--- config.mk ---
export PLATFORM = asap7
export DESIGN_NAME = pe
export DESIGN_NICKNAME = d
export VERILOG_FILES = /design/src/rtl/pe.sv
export SDC_FILE = /design/constraint.sdc
export NUM_CORES = 1
export LEC_CHECK = 0
export BUFFER_PORTS_ARGS = -buffer_cell BUFx2_ASAP7_75t_R
export CAP_MARGIN = 25
export CORE_AREA = 1 1 17.8 18
export CORNER = TC
export CTS_BUF_LIST = BUFx8_ASAP7_75t_R
export CTS_CLUSTER_SIZE = 28
export DETAILED_ROUTE_END_ITERATION = 10
export DIE_AREA = 0 0 18.8 19
export PLACE_DENSITY_LB_ADDON = 0.3
export SYNTH_ARGS = -nofsm -noshare
export SYNTH_HDL_FRONTEND = slang
export SYNTH_SLANG_ARGS = --single-unit
--- constraint.sdc ---
# times in ps, capacitances in fF
create_clock -name clk -period 2520 [get_ports clk]
set_input_delay 0 -clock clk [delete_from_list [all_inputs] [get_ports clk]]
set_output_delay 0 -clock clk [all_outputs]
set_load 2 [all_outputs]
--- src/rtl/pe.sv ---
// Signed multiply-accumulate processing element for a systolic array.
// Operands are forwarded right/down through one register stage; the accumulator wraps modulo 2^ACC.
module pe #(
   parameter int WIDTH = 8,
   parameter int ACC   = 32
) (
   input  logic                    clk,
   input  logic                    rst_n,
   input  logic                    en,
   input  logic signed [WIDTH-1:0] a_in,
   input  logic signed [WIDTH-1:0] b_in,
   output logic signed [WIDTH-1:0] a_out,
   output logic signed [WIDTH-1:0] b_out,
   output logic signed [ACC-1:0]   acc_out
);

   if (WIDTH < 2) begin : g_bad_width
      $error("pe: WIDTH must be at least 2");
   end
   if (ACC < 2 * WIDTH) begin : g_bad_acc
      $error("pe: ACC must be at least 2*WIDTH");
   end

   // Full-precision product, sign-extended, added with silent two's-complement wrap.
   function automatic logic signed [ACC-1:0] mac_wrap(
      input logic signed [ACC-1:0]   acc,
      input logic signed [WIDTH-1:0] a,
      input logic signed [WIDTH-1:0] b
   );
      logic signed [2*WIDTH-1:0] prod;
      logic signed [ACC-1:0]     prod_ext;
      prod     = a * b;
      prod_ext = ACC'(prod);
      return acc + prod_ext;
   endfunction

   logic signed [WIDTH-1:0] a_q, a_d;
   logic signed [WIDTH-1:0] b_q, b_d;
   logic signed [ACC-1:0]   acc_q, acc_d;

   always_comb begin
      a_d   = a_q;
      b_d   = b_q;
      acc_d = acc_q;
      if (en) begin
         a_d   = a_in;
         b_d   = b_in;
         acc_d = mac_wrap(acc_q, a_in, b_in);
      end
   end

   // Reset port keeps its legacy name but is active-high.
   always_ff @(posedge clk) begin
      if (rst_n) begin
         a_q   <= '0;
         b_q   <= '0;
         acc_q <= '0;
      end else begin
         a_q   <= a_d;
         b_q   <= b_d;
         acc_q <= acc_d;
      end
   end

   assign a_out   = a_q;
   assign b_out   = b_q;
   assign acc_out = acc_q;

endmodule

**Word level (Yosys, flattened, before mapping)**

Cells that the tools add are included.

- Output and inout bits: 48
- Memory bits (writable): 0
- Register bits after elaboration: 48
- Latch bits: 0
- Bits in read-only memories: 0
- Input bits: 19
- Memories: 0

- Reduce and logical (&&, ||, !) cells: 0
- Shift-type cells: 0
- Order comparisons: 0
- Eq/ne operators: 0
- Div/mod/pow operators: 0
- Multiply operators: 1
- Bitwise operators: 0
- Multiplexer cells: 0
- Add/subtract/negate cells: 1

Operators by type and width:

| kind | number |
|---|---|
| $add 32x16->32 | 1 |
| $mul 8x8->16 | 1 |

**Longest topological paths before layout**

Gate-level depths: netlist (run 1).

- Depth after elaboration: 2
- Gate-level depth with buffers: 26
- Mapped depth without buffers: 24

**Worst setup path before layout (run 1)**

No wires, ideal clock.

- Path type: input port to flip-flop
- Start: input port a_in[7]
- End: register acc_q[22], in the netlist acc_out[22]
- Setup slack: 1696.2 ps
- Library setup time: 20.1 ps
- Data arrival time: 803.7 ps
- Stages on the path: 23
- Path buffers: 3
- Cell sequence: BUFx6f -> BUFx3 -> BUFx2 -> AND2x2 -> XNOR2x2 -> XNOR2x2 -> FAx1 -> INVx1 -> FAx1 -> INVx1 -> FAx1 -> FAx1 -> FAx1 -> MAJx2 -> OA222x2 -> AND3x1 -> OR3x1 -> OA21x2 -> AOI22x1 -> AOI22x1 -> OA21x2 -> XNOR2x2 -> OA211x2

- Cells in the longest elaborated chain, start to end: 2

RTL lines:

| item | RTL line | text |
|---|---|---|
| start, declared | 10 | `input logic signed [WIDTH-1:0] a_in,` |
| $mul 8x8->16 | 32 | `prod = a * b;` |
| $add 32x16->32 | 34 | `return acc + prod_ext;` |
| end signal, assigned | 57 | `acc_q <= '0;` |
| end signal, assigned | 61 | `acc_q <= acc_d;` |
| end, declared | 39 | `logic signed [ACC-1:0] acc_q, acc_d;` |

Every way passes these cells.
A chain may end at the register's enable or synchronous reset.

**Worst setup path in the final report (run 1)**

- Start: input port b_in[4]
- End: register acc_q[22], in the netlist acc_out[22]

- Cells in the longest elaborated chain, start to end: 2

RTL lines:

| item | RTL line | text |
|---|---|---|
| start, declared | 11 | `input logic signed [WIDTH-1:0] b_in,` |
| $mul 8x8->16 | 32 |  |
| $add 32x16->32 | 34 |  |

Every way passes these cells.

==> summary.md, run 1 <==
| Metric | Value |
|---|---|
| Clock sink total | `48` |
| Worst setup SP type | `input port` |
| P&R area growth vs syn | `3.33%` |
| Drt drc | `0` |
| CTS Buf Count | `5` |
| Maximum number of pins on one net before global-route repair | `52` |
| Max-slew violation count | `0` |
| PortBufs | `66` |
| RePlAce Congestion | `0.587` |
| Setup TNS | `0 ps` |
| Max Clk Rate | `1130 MHz` |
| Syn_area_per_cell | `0.120 µm²` |
| Synth Cell Area | `139 µm²` |
| Comb power frac | `0.907` |
| Final setup violation count | `0` |
| Pwr dens | `4170 nW/µm²` |
| I/O Pins | `67` |
| Critical path arrival | `933 ps` |
| Worst-Skew Late Latency | `54 ps` |
| Chip Height | `19 µm` |
| Internal power | `0.315 mW` |
| Multi-input combinational cell area | `113 µm²` |
| Sw Ratio | `0.474` |
| Post-placement setup slack | `1596 ps` |
| WL per Instance | `2.43 µm` |
| Seq cells post-synth | `48` |
| Final antenna-violating net count | `0` |
| Max FO, Critical Path | `24` |
| CTS tree | `done` |
| Clock group share of total power | `0.029` |
| Critical-path top delay cell | `FAx1` |
| Core area | `280 µm²` |
| Most frequent cells in the layout | `INVx1 (157), NAND2x1 (99), XNOR2x2 (92), FAx1 (77), AND2x2 (76)` |
| Min Hold Slack | `0.179 ps` |
| Worst Path Required | `2566 ps` |
| GRT Total Usage | `0.106` |
| Nets | `1263` |
| DP Cell Count | `1282` |
| # rows | `62` |
| Crit-path cells | `BUFx2 > MAJx2 > NAND2x1 > INVx1 > FAx1 > INVx1 > AO211x2 > AND4x1 > AOI211x1 > OA211x2 > OR3x1 > AOI22x1 > OA21x2 > XNOR2x2 > OA211x2` |
| Initial DRC Count | `274` |
| Final Util | `0.513` |
| # fillers | `1506` |
| Commonest non-fill, non-tap cell in the layout | `INVx1` |
| Remaining global-route overflow | `0` |
| Die area | `357 µm²` |
| Chip width | `18.8 µm` |
| Synthesized instance count | `1160` |
| Non-Filler Instances | `1292` |
| Register Area | `14.0 µm²` |
| WS Path Type | `in2reg` |
| Htree depth | `2` |
| Via count | `10660` |
| Pwr Total | `0.599 mW` |
| Clock Skews | `5.04 ps` |
| Max-Cap Viols | `0` |
| CTS Buffer Depth | `2` |
| Outcome | `finished clean` |
| Fraction of power consumed by sequential logic | `0.064` |
| CP max stage delay | `213 ps` |
| Final worst slack | `1632 ps` |
| Worst hold path class | `in2reg` |
| Sequential element share of the synthesized area | `0.101` |
| CTS Root Buffer Type | `BUFx8` |
| Crit end category | `flop` |
| Initial DRT Pass Iterations | `4` |
| Synth warn | `1` |
| Pleak | `106 nW` |
| Antenna cells | `0` |
| Finished Cell Area | `144 µm²` |
| Final hold vios | `0` |
| Total Routed Length | `3.15 mm` |
| Yosys cell types | `42` |
| RSZ-0062 raised after global routing | `no` |
| Setup Fix Bufs, Post-CTS | `0` |
| Starting Density | `0.496` |
| Tcrit/Tclk final | `0.352` |
| Slew margin rel. | `0.215` |
| Buffers and inverters on the worst path | `3` |
| Share of layout cells above drive strength 1 | `0.415` |
| Worst-Margin Slew | `251 ps` |
| Worst VDD drop | `1.58 mV` |
| Vias per cell | `8.25` |
| First-pass GRT wire length | `4.90 mm` |
| Tmin final | `888 ps` |
| HPWL Detailed | `2.45 mm` |
| Crit path max-delay family | `adder cells` |
| Syn_nets | `1256` |
| Clock Pin Slew Worst Setup and Hold Paths | `24 ps` |
| NetSw | `0.284 mW` |
| Placed inst area | `142 µm²` |
| Vias in the first global route | `9536` |
[power by group through the flow]
stage	registers [mW]	clock network, mW	logic (mW)
after global routing	0.0387	0.0183	0.566
after detailed placement	0.0393	0	0.539
final	0.0383	0.0174	0.543
after global placement	0.0392	0	0.537
after floorplan	0.0385	0	0.493
after CTS	0.0384	0.0175	0.542
[area by class of cell]
| class | count | share of cell area |
|---|---|---|
| multi-input combinational | 881 | 0.783 |
| sequential | 48 | 0.0974 |
| inverter | 159 | 0.0486 |
| timing repair buffer | 72 | 0.0369 |
| tap | 124 | 0.0252 |
| clock buffer | 6 | 0.00730 |
| clock inverter | 2 | 0.00122 |
[worst paths after layout]
path / from / end / slack [ps] / cells past startpoint
max: b_in[4] / acc_out[22] / 1632 / 15
max reg2reg: acc_out[5] / acc_out[22] / 1666 / 24
min: b_in[6] / b_out[6] / 0.2 / 2
min reg2reg: acc_out[27] / acc_out[27] / 75 / 2
[state kept, by name, summed over array words and instances, names as in the netlist]
name	cells
b_out	8
acc_out	32
a_out	8
[Yosys cell counts]
| cell | count | area [µm²] |
|---|---|---|
| XNOR2x2 | 92 | 14.8 |
| XNOR2x1 | 1 | 0.175 |
| AND2x2 | 76 | 6.65 |
| BUFx6f | 3 | 0.437 |
| NAND2x1 | 99 | 8.66 |
| OAI21x1 | 12 | 1.40 |
| OR3x1 | 29 | 2.54 |
| AOI21x1 | 7 | 0.816 |
| AO32x1 | 23 | 2.68 |
| AND4x1 | 37 | 3.78 |
| AOI22x1 | 7 | 1.02 |
| AO31x2 | 17 | 3.97 |
| OA22x2 | 3 | 0.437 |
| AND5x1 | 12 | 1.40 |
| OR5x1 | 12 | 1.40 |
| BUFx3 | 4 | 0.350 |
| AND3x1 | 36 | 3.15 |
| AO211x2 | 20 | 4.67 |
| FAx1 | 77 | 15.7 |
| AOI221x1 | 2 | 0.408 |
| NAND3x1 | 3 | 0.481 |
| OA31x2 | 19 | 4.16 |
| INVx1 | 158 | 6.91 |
| OR2x2 | 16 | 1.40 |
| AO221x1 | 7 | 1.02 |
| XOR2x2 | 37 | 5.93 |
| OA222x2 | 1 | 0.175 |
| MAJx2 | 17 | 2.23 |
| OA21x2 | 33 | 3.37 |
| NOR3x1 | 2 | 0.321 |
| AO22x1 | 4 | 0.525 |
| AO222x2 | 1 | 0.175 |
| INVx2 | 1 | 0.0583 |
| OA211x2 | 70 | 8.16 |
| DFFHQNx1 | 48 | 14.0 |
| AO221x2 | 1 | 0.160 |
| OR4x1 | 28 | 2.86 |
| AOI211x1 | 10 | 1.75 |
| AO21x1 | 35 | 3.06 |
| OAI22x1 | 3 | 0.437 |
| BUFx2 | 65 | 4.74 |
| NOR2x1 | 32 | 2.80 |
[metal layers]
layer | track usage | vias up | wire, µm
M7 | 0 | - | 0
M6 | 0 | 0 | 0
M3 | 0.211 | 701 | 1530
M4 | 0.0234 | 61 | 332
M5 | 0.0147 | 0 | 48
M2 | 0.268 | 6002 | 1230
M1 | - | 3896 | -
[worst register-to-register path, stage delays in order, from the launching register on]
cell      delay [ps]
DFFHQNx1          51
INVx1             24
FAx1              48
INVx1             20
FAx1              69
XOR2x2            46
FAx1              57
INVx1             21
AND3x1            38
NOR2x1            23
FAx1              26
INVx1             17
FAx1              23
INVx1             24
FAx1              47
MAJx2             45
OA222x2           35
AND3x1            31
OR3x1             23
OA21x2            29
AOI22x1           26
AOI22x1           31
OA21x2            30
XNOR2x2           34
OA211x2           31
[logic make-up (layout without fill, tap and decap cells)]
group / count (synthesis) / count (layout) / synth area share
AO/OA/AOI/OAI: 275 / 275 / 0.276
buffers and inverters: 231 / 239 / 0.0898
adder cells (fa/ha/maj): 94 / 94 / 0.129
flip-flops: 48 / 48 / 0.101
XOR/XNOR: 130 / 130 / 0.150
AND/OR/NAND/NOR: 382 / 382 / 0.255
[timing repair]
| action | CTS | global route |
|---|---|---|
| endpoints found under the hold margin | 3 | 0 |
| setup endpoints to repair | 0 | 0 |
| gates resized for setup | 0 | 0 |
| hold buffers | 2 | 0 |
No activity file was read; power rests on OpenSTA's default activity.
==> run 2: changes to the inputs <==
--- a/config.mk
+++ b/config.mk
@@ -5,14 +5,15 @@
 export SDC_FILE = /design/constraint.sdc
 export NUM_CORES = 1
 export LEC_CHECK = 0
+export ABC_AREA = 1
 export BUFFER_PORTS_ARGS = -buffer_cell BUFx2_ASAP7_75t_R
 export CAP_MARGIN = 25
-export CORE_AREA = 1 1 17.8 18
+export CORE_AREA = 1 1 16.8 17
 export CORNER = TC
 export CTS_BUF_LIST = BUFx8_ASAP7_75t_R
 export CTS_CLUSTER_SIZE = 28
 export DETAILED_ROUTE_END_ITERATION = 10
-export DIE_AREA = 0 0 18.8 19
+export DIE_AREA = 0 0 17.8 18
 export PLACE_DENSITY_LB_ADDON = 0.3
 export SYNTH_ARGS = -nofsm -noshare
 export SYNTH_HDL_FRONTEND = slang
==> constraint.sdc (replaced) <==
# times in ps, capacitances in fF
create_clock -name clk -period 880 [get_ports clk]
set_input_delay 0 -clock clk [delete_from_list [all_inputs] [get_ports clk]]
set_output_delay 0 -clock clk [all_outputs]
set_load 2 [all_outputs]
==> summary.md, run 2 <==
| Metric | Value |
|---|---|
| Initial DRC Count | `174 (-36%)` |
| Final setup violation count | `0 (unchanged)` |
| Synth Flop Type | `DFFHQNx1` |
| Synth warn | `1 (unchanged)` |
| Maximum number of pins on one net before global-route repair | `49 (-5.8%)` |
| Critical path arrival | `792 ps (-141 ps)` |
| I/O Pins | `67 (unchanged)` |
| Crit end category | `flop` |
| Total Routed Length | `2.28 mm (-27%)` |
| Starting Density | `0.498 (+0.00118)` |
| Drt drc | `0 (unchanged)` |
| Syn_nets | `1205 (-4.1%)` |
| Asr flop ratio synth | `0 (unchanged)` |
| # fillers | `1325 (-12%)` |
| P&R area growth vs syn | `6.29%` |
| Non-Filler Instances | `1280 (-0.93%)` |
| Tcrit/Tclk final | `0.861` |
| Clock Pin Slew Worst Setup and Hold Paths | `19 ps (-5 ps)` |
| Top cells by count, synth | `INVx1 (218), NAND2x1 (143), XOR2x2 (92), OA21x2 (79), AOI21x1 (78)` |
| Worst Path Required | `915 ps (-1651 ps)` |
| Final antenna-violating net count | `0 (unchanged)` |
| Synth Cell Area | `123 µm² (-12%)` |
| First-pass GRT wire length | `3.83 mm (-22%)` |
| Most frequent cells in the layout | `INVx1 (217), NAND2x1 (143), XOR2x2 (92), BUFx2 (82), OA21x2 (79)` |
| Vias per cell | `6.73 (-18%)` |
| Outcome | `finished clean` |
| Die area | `320 µm² (-10%)` |
| Clock Skews | `3.86 ps (-1.18 ps)` |
| PortBufs | `66 (unchanged)` |
| Worst-Skew Late Latency | `52 ps (-2 ps)` |
| Cell taking the most area after synthesis | `FAx1` |
| Chip Height | `18 µm (-5.3%)` |
| Min Hold Slack | `3.34 ps (+3.16 ps)` |
| Share of layout cells above drive strength 1 | `0.300 (-0.115)` |
| Synthesized instance count | `1109 (-4.4%)` |
| RSZ-0062 raised after global routing | `no` |
| Worst setup SP type | `input port` |
| CTS tree | `done` |
| Vias in the first global route | `8297 (-13%)` |
| CTS Buffer Depth | `2 (unchanged)` |
| Commonest non-fill, non-tap cell in the layout | `INVx1` |
| Yosys cell types | `31 (-26%)` |
| HPWL Detailed | `1.83 mm (-25%)` |
| Via count | `8611 (-19%)` |
| Final hold vios | `0 (unchanged)` |
| Initial DRT Pass Iterations | `4 (unchanged)` |
| M2 Routed Length | `847 µm (-31%)` |
| Max Clk Rate | `1320 MHz` |
| Register Area | `14.0 µm² (unchanged)` |
| Setup Fix Bufs, Post-CTS | `0 (unchanged)` |
| Tmin final | `757 ps` |
| Remaining global-route overflow | `0 (unchanged)` |
| Nets | `1260 (-0.24%)` |
| Worst-Margin Slew | `221 ps (-30.6 ps)` |
| WL M3 | `1.24 mm (-19%)` |
| WS Path Type | `in2reg` |
| Max-slew violation count | `0 (unchanged)` |
| Max-Cap Viols | `0 (unchanged)` |
| Sequential element share of the synthesized area | `0.114 (+0.0133)` |
| Htree depth | `2 (unchanged)` |
| Chip width | `17.8 µm (-5.3%)` |
| Slew margin rel. | `0.311 (+0.0957)` |
| WL per Instance | `1.78 µm (-27%)` |
| Clock sink total | `48 (unchanged)` |
| Most common cell in the netlist | `INVx1` |
| # rows | `58 (-6.5%)` |
| RePlAce Congestion | `0.576 (-1.8%)` |
| Setup TNS | `0 ps (unchanged)` |
| Core area | `247 µm² (-12%)` |
| Gates resized, CTS repair | `0 (unchanged)` |
| Top cell type's share of synthesized area | `0.128 (+0.0149)` |
| CTS Root Buffer Type | `BUFx8` |
| Synth area leaders | `FAx1 (13%), XOR2x2 (12%), DFFHQNx1 (11%), NAND2x1 (10%), INVx1 (7.8%)` |
| Syn_area_per_cell | `0.111 µm² (-7.6%)` |
| CTS Buf Count | `5 (unchanged)` |
| GRT Total Usage | `0.0891 (-0.0173)` |
| Multi-input combinational cell area | `95.6 µm² (-15%)` |
| Antenna cells | `0 (unchanged)` |
| Worst hold path class | `in2reg` |
| Seq cells post-synth | `48 (unchanged)` |
| DP Cell Count | `1257 (-2.0%)` |
| Max reg flops | `32 (unchanged)` |
| Max FO, Critical Path | `14 (-42%)` |
| Routed wl M4 | `143 µm (-57%)` |
[run 2: worst paths after layout]
check         startpoint          end  slack [ps]  depth (start not counted)
max              b_in[0]  acc_out[27]         123                         25
min              b_in[7]     b_out[7]           3                          3
max reg2reg   acc_out[6]  acc_out[27]         132                         24
min reg2reg  acc_out[26]  acc_out[26]          66                          2
[run 2: logic make-up (layout without fill, tap and decap cells)]
kind of cell | count (synthesis) | after routing | synth area share
and+or+nand+nor | 330 | 330 | 0.264
AOI/OAI and AO/OA | 278 | 278 | 0.243
buffers and inverters | 266 | 321 | 0.108
xor gates and xnor gates | 107 | 107 | 0.140
adders and majority gates | 80 | 80 | 0.131
DFF | 48 | 48 | 0.114
[run 2: what timing repair did]
| action | in CTS | in global routing |
|---|---|---|
| endpoints found under the hold margin | 27 | 0 |
| endpoints found under the setup margin | 0 | 0 |
| hold buffers | 16 | 0 |
[run 2: cell type report]
type	count	share of cell area
multi-input combinational	795	0.732
sequential	48	0.107
inverter	224	0.0758
timing repair buffer	90	0.0511
tap	116	0.0259
clock buffer	5	0.00670
clock inverter	2	0.00112
[run 2: stage by stage]
step | area [µm²] | setup WS, ps | utilization
floorplan | 123 | 64.4 | -
global placement | 128 | 104 | 0.520
detailed placement | 128 | 90.9 | 0.520
CTS | 131 | 125 | 0.529
global route | 131 | 88.1 | 0.529
finish | 131 | 123 | 0.529
[run 2: routing by layer]
layer  share of wire  up-vias  GRT usage
M1                 -     3372          -
M6                 0        0          0
M2              0.37     4827      0.200
M5             0.021        0     0.0162
M4             0.063       57     0.0127
M7                 0        -          0
M3              0.54      355      0.200
[run 2: worst max-delay path, stage by stage]
cell     delay (ps)
BUFx2            15
BUFx2            35
XOR2x2           41
AND2x2           45
INVx1            38
OA21x2           35
FAx1            101
INVx1            40
XOR2x2           36
FAx1             80
XOR2x2           52
NAND3x1          18
NAND2x1          32
NOR2x1           23
AO21x1           27
AOI21x1          18
INVx1            14
OAI21x1          10
OAI21x1          17
INVx1            20
NOR2x1           16
OAI21x1          19
NAND2x1          13
XOR2x2           28
AOI21x1          11
Power of run 2 is not shown: default switching activity piles up to over one toggle a cycle in this logic, so the estimate is an artifact.
==> run 3: changes to the inputs <==
--- a/config.mk
+++ b/config.mk
@@ -7,13 +7,12 @@
 export LEC_CHECK = 0
 export ABC_AREA = 1
 export BUFFER_PORTS_ARGS = -buffer_cell BUFx2_ASAP7_75t_R
-export CAP_MARGIN = 25
-export CORE_AREA = 1 1 16.8 17
+export CORE_AREA = 1 1 22.9 23.1
 export CORNER = TC
 export CTS_BUF_LIST = BUFx8_ASAP7_75t_R
 export CTS_CLUSTER_SIZE = 28
 export DETAILED_ROUTE_END_ITERATION = 10
-export DIE_AREA = 0 0 17.8 18
+export DIE_AREA = 0 0 23.9 24.1
 export PLACE_DENSITY_LB_ADDON = 0.3
 export SYNTH_ARGS = -nofsm -noshare
 export SYNTH_HDL_FRONTEND = slang
==> summary.md, run 3 (synthesized netlist as in run 2, its figures left out) <==
| Metric | Value |
|---|---|
| Slew margin rel. | `0.316 (+0.00502)` |
| HPWL Detailed | `2.09 mm (+14%)` |
| Maximum number of pins on one net before global-route repair | `49 (unchanged)` |
| Clock Skews | `3.81 ps (-0.0534 ps)` |
| Remaining global-route overflow | `0 (unchanged)` |
| Outcome | `finished clean` |
| Clock Pin Slew Worst Setup and Hold Paths | `21 ps (+2 ps)` |
| Total Routed Length | `2.57 mm (+12%)` |
| Setup TNS | `0 ps (unchanged)` |
| Worst hold path class | `in2reg` |
| WS Path Type | `reg2reg` |
| Min Hold Slack | `2.45 ps (-0.898 ps)` |
| RePlAce Congestion | `0.545 (-5.5%)` |
| Final worst slack | `124 ps (+0.937 ps)` |
| Starting Density | `0.257 (-0.241)` |
| Vias in the first global route | `8646 (+4.2%)` |
| Finished Cell Area | `132 µm² (+1.3%)` |
| Max-Cap Viols | `0 (unchanged)` |
| CP max stage delay | `102 ps (about the same)` |
| Drt drc | `0 (unchanged)` |
| Placed inst area | `130 µm² (+1.1%)` |
| Final setup violation count | `0 (unchanged)` |
| CTS Root Buffer Type | `BUFx8` |
| GRT Total Usage | `0.0555 (-0.0337)` |
| Final hold vios | `0 (unchanged)` |
| Core area | `478 µm² (+94%)` |
| Critical-path top delay cell | `FAx1` |
| PortBufs | `66 (unchanged)` |
| Initial DRT Pass Iterations | `3 (-1)` |
| Critical path arrival | `792 ps (about the same)` |
| Nets | `1262 (+0.16%)` |
| Share of layout cells above drive strength 1 | `0.302 (+0.00180)` |
| WL per Instance | `1.93 µm (+8.3%)` |
| Buffers and inverters on the worst path | `4 (-2)` |
| Vias per cell | `6.45 (-4.2%)` |
| Die area | `576 µm² (+80%)` |
| Htree depth | `2 (unchanged)` |
| Crit-path cells | `FAx1 > FAx1 > INVx1 > FAx1 > INVx1 > FAx1 > FAx1 > MAJx2 > AO21x1 > AND2x2 > OAI21x1 > OAI21x1 > AOI21x1 > INVx1 > OAI21x1 > OAI21x1 > INVx1 > NOR2x1 > OAI21x1 > NAND2x1 > XOR2x2 > AOI21x1` |
| Crit path max-delay family | `adder cells` |
| Max Clk Rate | `1320 MHz (+0.12%)` |
| Worst-Skew Late Latency | `52 ps (about the same)` |
| Max-slew violation count | `0 (unchanged)` |
| Post-placement setup slack | `91.0 ps (+0.171 ps)` |
| CTS Hold Bufs | `17 (+1)` |
| Gates resized, CTS repair | `0 (unchanged)` |
| P&R area growth vs syn | `7.68%` |
| Initial DRC Count | `110 (-37%)` |
| Tmin final | `756 ps (-0.937 ps)` |
| Final antenna-violating net count | `0 (unchanged)` |
| Most frequent cells in the layout | `INVx1 (217), NAND2x1 (143), XOR2x2 (92), BUFx2 (83), OA21x2 (79)` |
| Worst Path Required | `916 ps (about the same)` |
| CTS Buffer Depth | `2 (unchanged)` |
| Tcrit/Tclk final | `0.860 (-0.00106)` |
| Worst setup SP type | `flop` |
| Worst-Margin Slew | `219 ps (-1.61 ps)` |
| CTS Buf Count | `5 (unchanged)` |
| # rows | `81 (+40%)` |
| Chip Height | `24.1 µm (+34%)` |
| Max reg flops | `32 (unchanged)` |
| Clock sink total | `48 (unchanged)` |
| Crit end category | `flop` |
| First-pass GRT wire length | `4.19 mm (+9.3%)` |
| Via count | `8569 (-0.49%)` |
| I/O Pins | `67 (unchanged)` |
| Max FO, Critical Path | `3 (-11)` |
| RSZ-0062 raised after global routing | `no` |
| Setup Fix Bufs, Post-CTS | `0 (unchanged)` |
| Commonest non-fill, non-tap cell in the layout | `INVx1` |
| Antenna cells | `0 (unchanged)` |
| CTS tree | `done` |
| Chip width | `23.9 µm (+34%)` |
[run 3: changes by cell type in the layout (fill, tap and decap cells not counted)]
cell,before,now
BUFx2,82,83
BUFx3,8,9
BUFx8,5,6
INVx3,2,1
INVx5,0,1
[run 3: path summary, 6_finish.rpt]
check / cells after the start / end / slack [ps] / from
hold / removal: 3 / a_out[4] / 2 / a_in[4]
setup reg to reg: 22 / acc_out[27] / 124 / acc_out[6]
hold reg to reg: 2 / acc_out[24] / 67 / acc_out[24]
setup / recovery: 22 / acc_out[27] / 124 / acc_out[6]
[run 3: layer usage]
| metal | global-route usage | wire length, µm | share of wire | up-vias |
|---|---|---|---|---|
| M1 | - | - | - | 3376 |
| M2 | 0.125 | 1020 | 0.40 | 4891 |
| M3 | 0.122 | 1380 | 0.54 | 249 |
| M4 | 0.0104 | 124 | 0.048 | 53 |
| M5 | 0.00905 | 43 | 0.017 | 0 |
| M6 | 0 | 0 | 0 | 0 |
| M7 | 0 | 0 | 0 | - |
[run 3: layout make-up]
class	instances	area (µm²)
Fill cell	2219	346
Multi-Input combinational cell	795	95.6
Sequential cell	48	14.0
Inverter	224	9.90
Timing Repair Buffer	92	6.84
Tap cell	162	4.72
Clock buffer	6	1.05
Clock inverter	2	0.175
[run 3: metrics by stage]
step            util  cells
6_report       0.277   1329
5_1_grt        0.277   1329
4_1_cts        0.277   1329
3_5_place_dp   0.271   1304
2_1_floorplan      -   1109
3_3_place_gp   0.271   1304
[run 3: worst min-delay path, delay by kind of cell]
kind	cells	cell delay, ps
AO/OA/AOI/OAI	1	28
buffers and inverters	2	41
Power of run 3 is left out for the same reason.
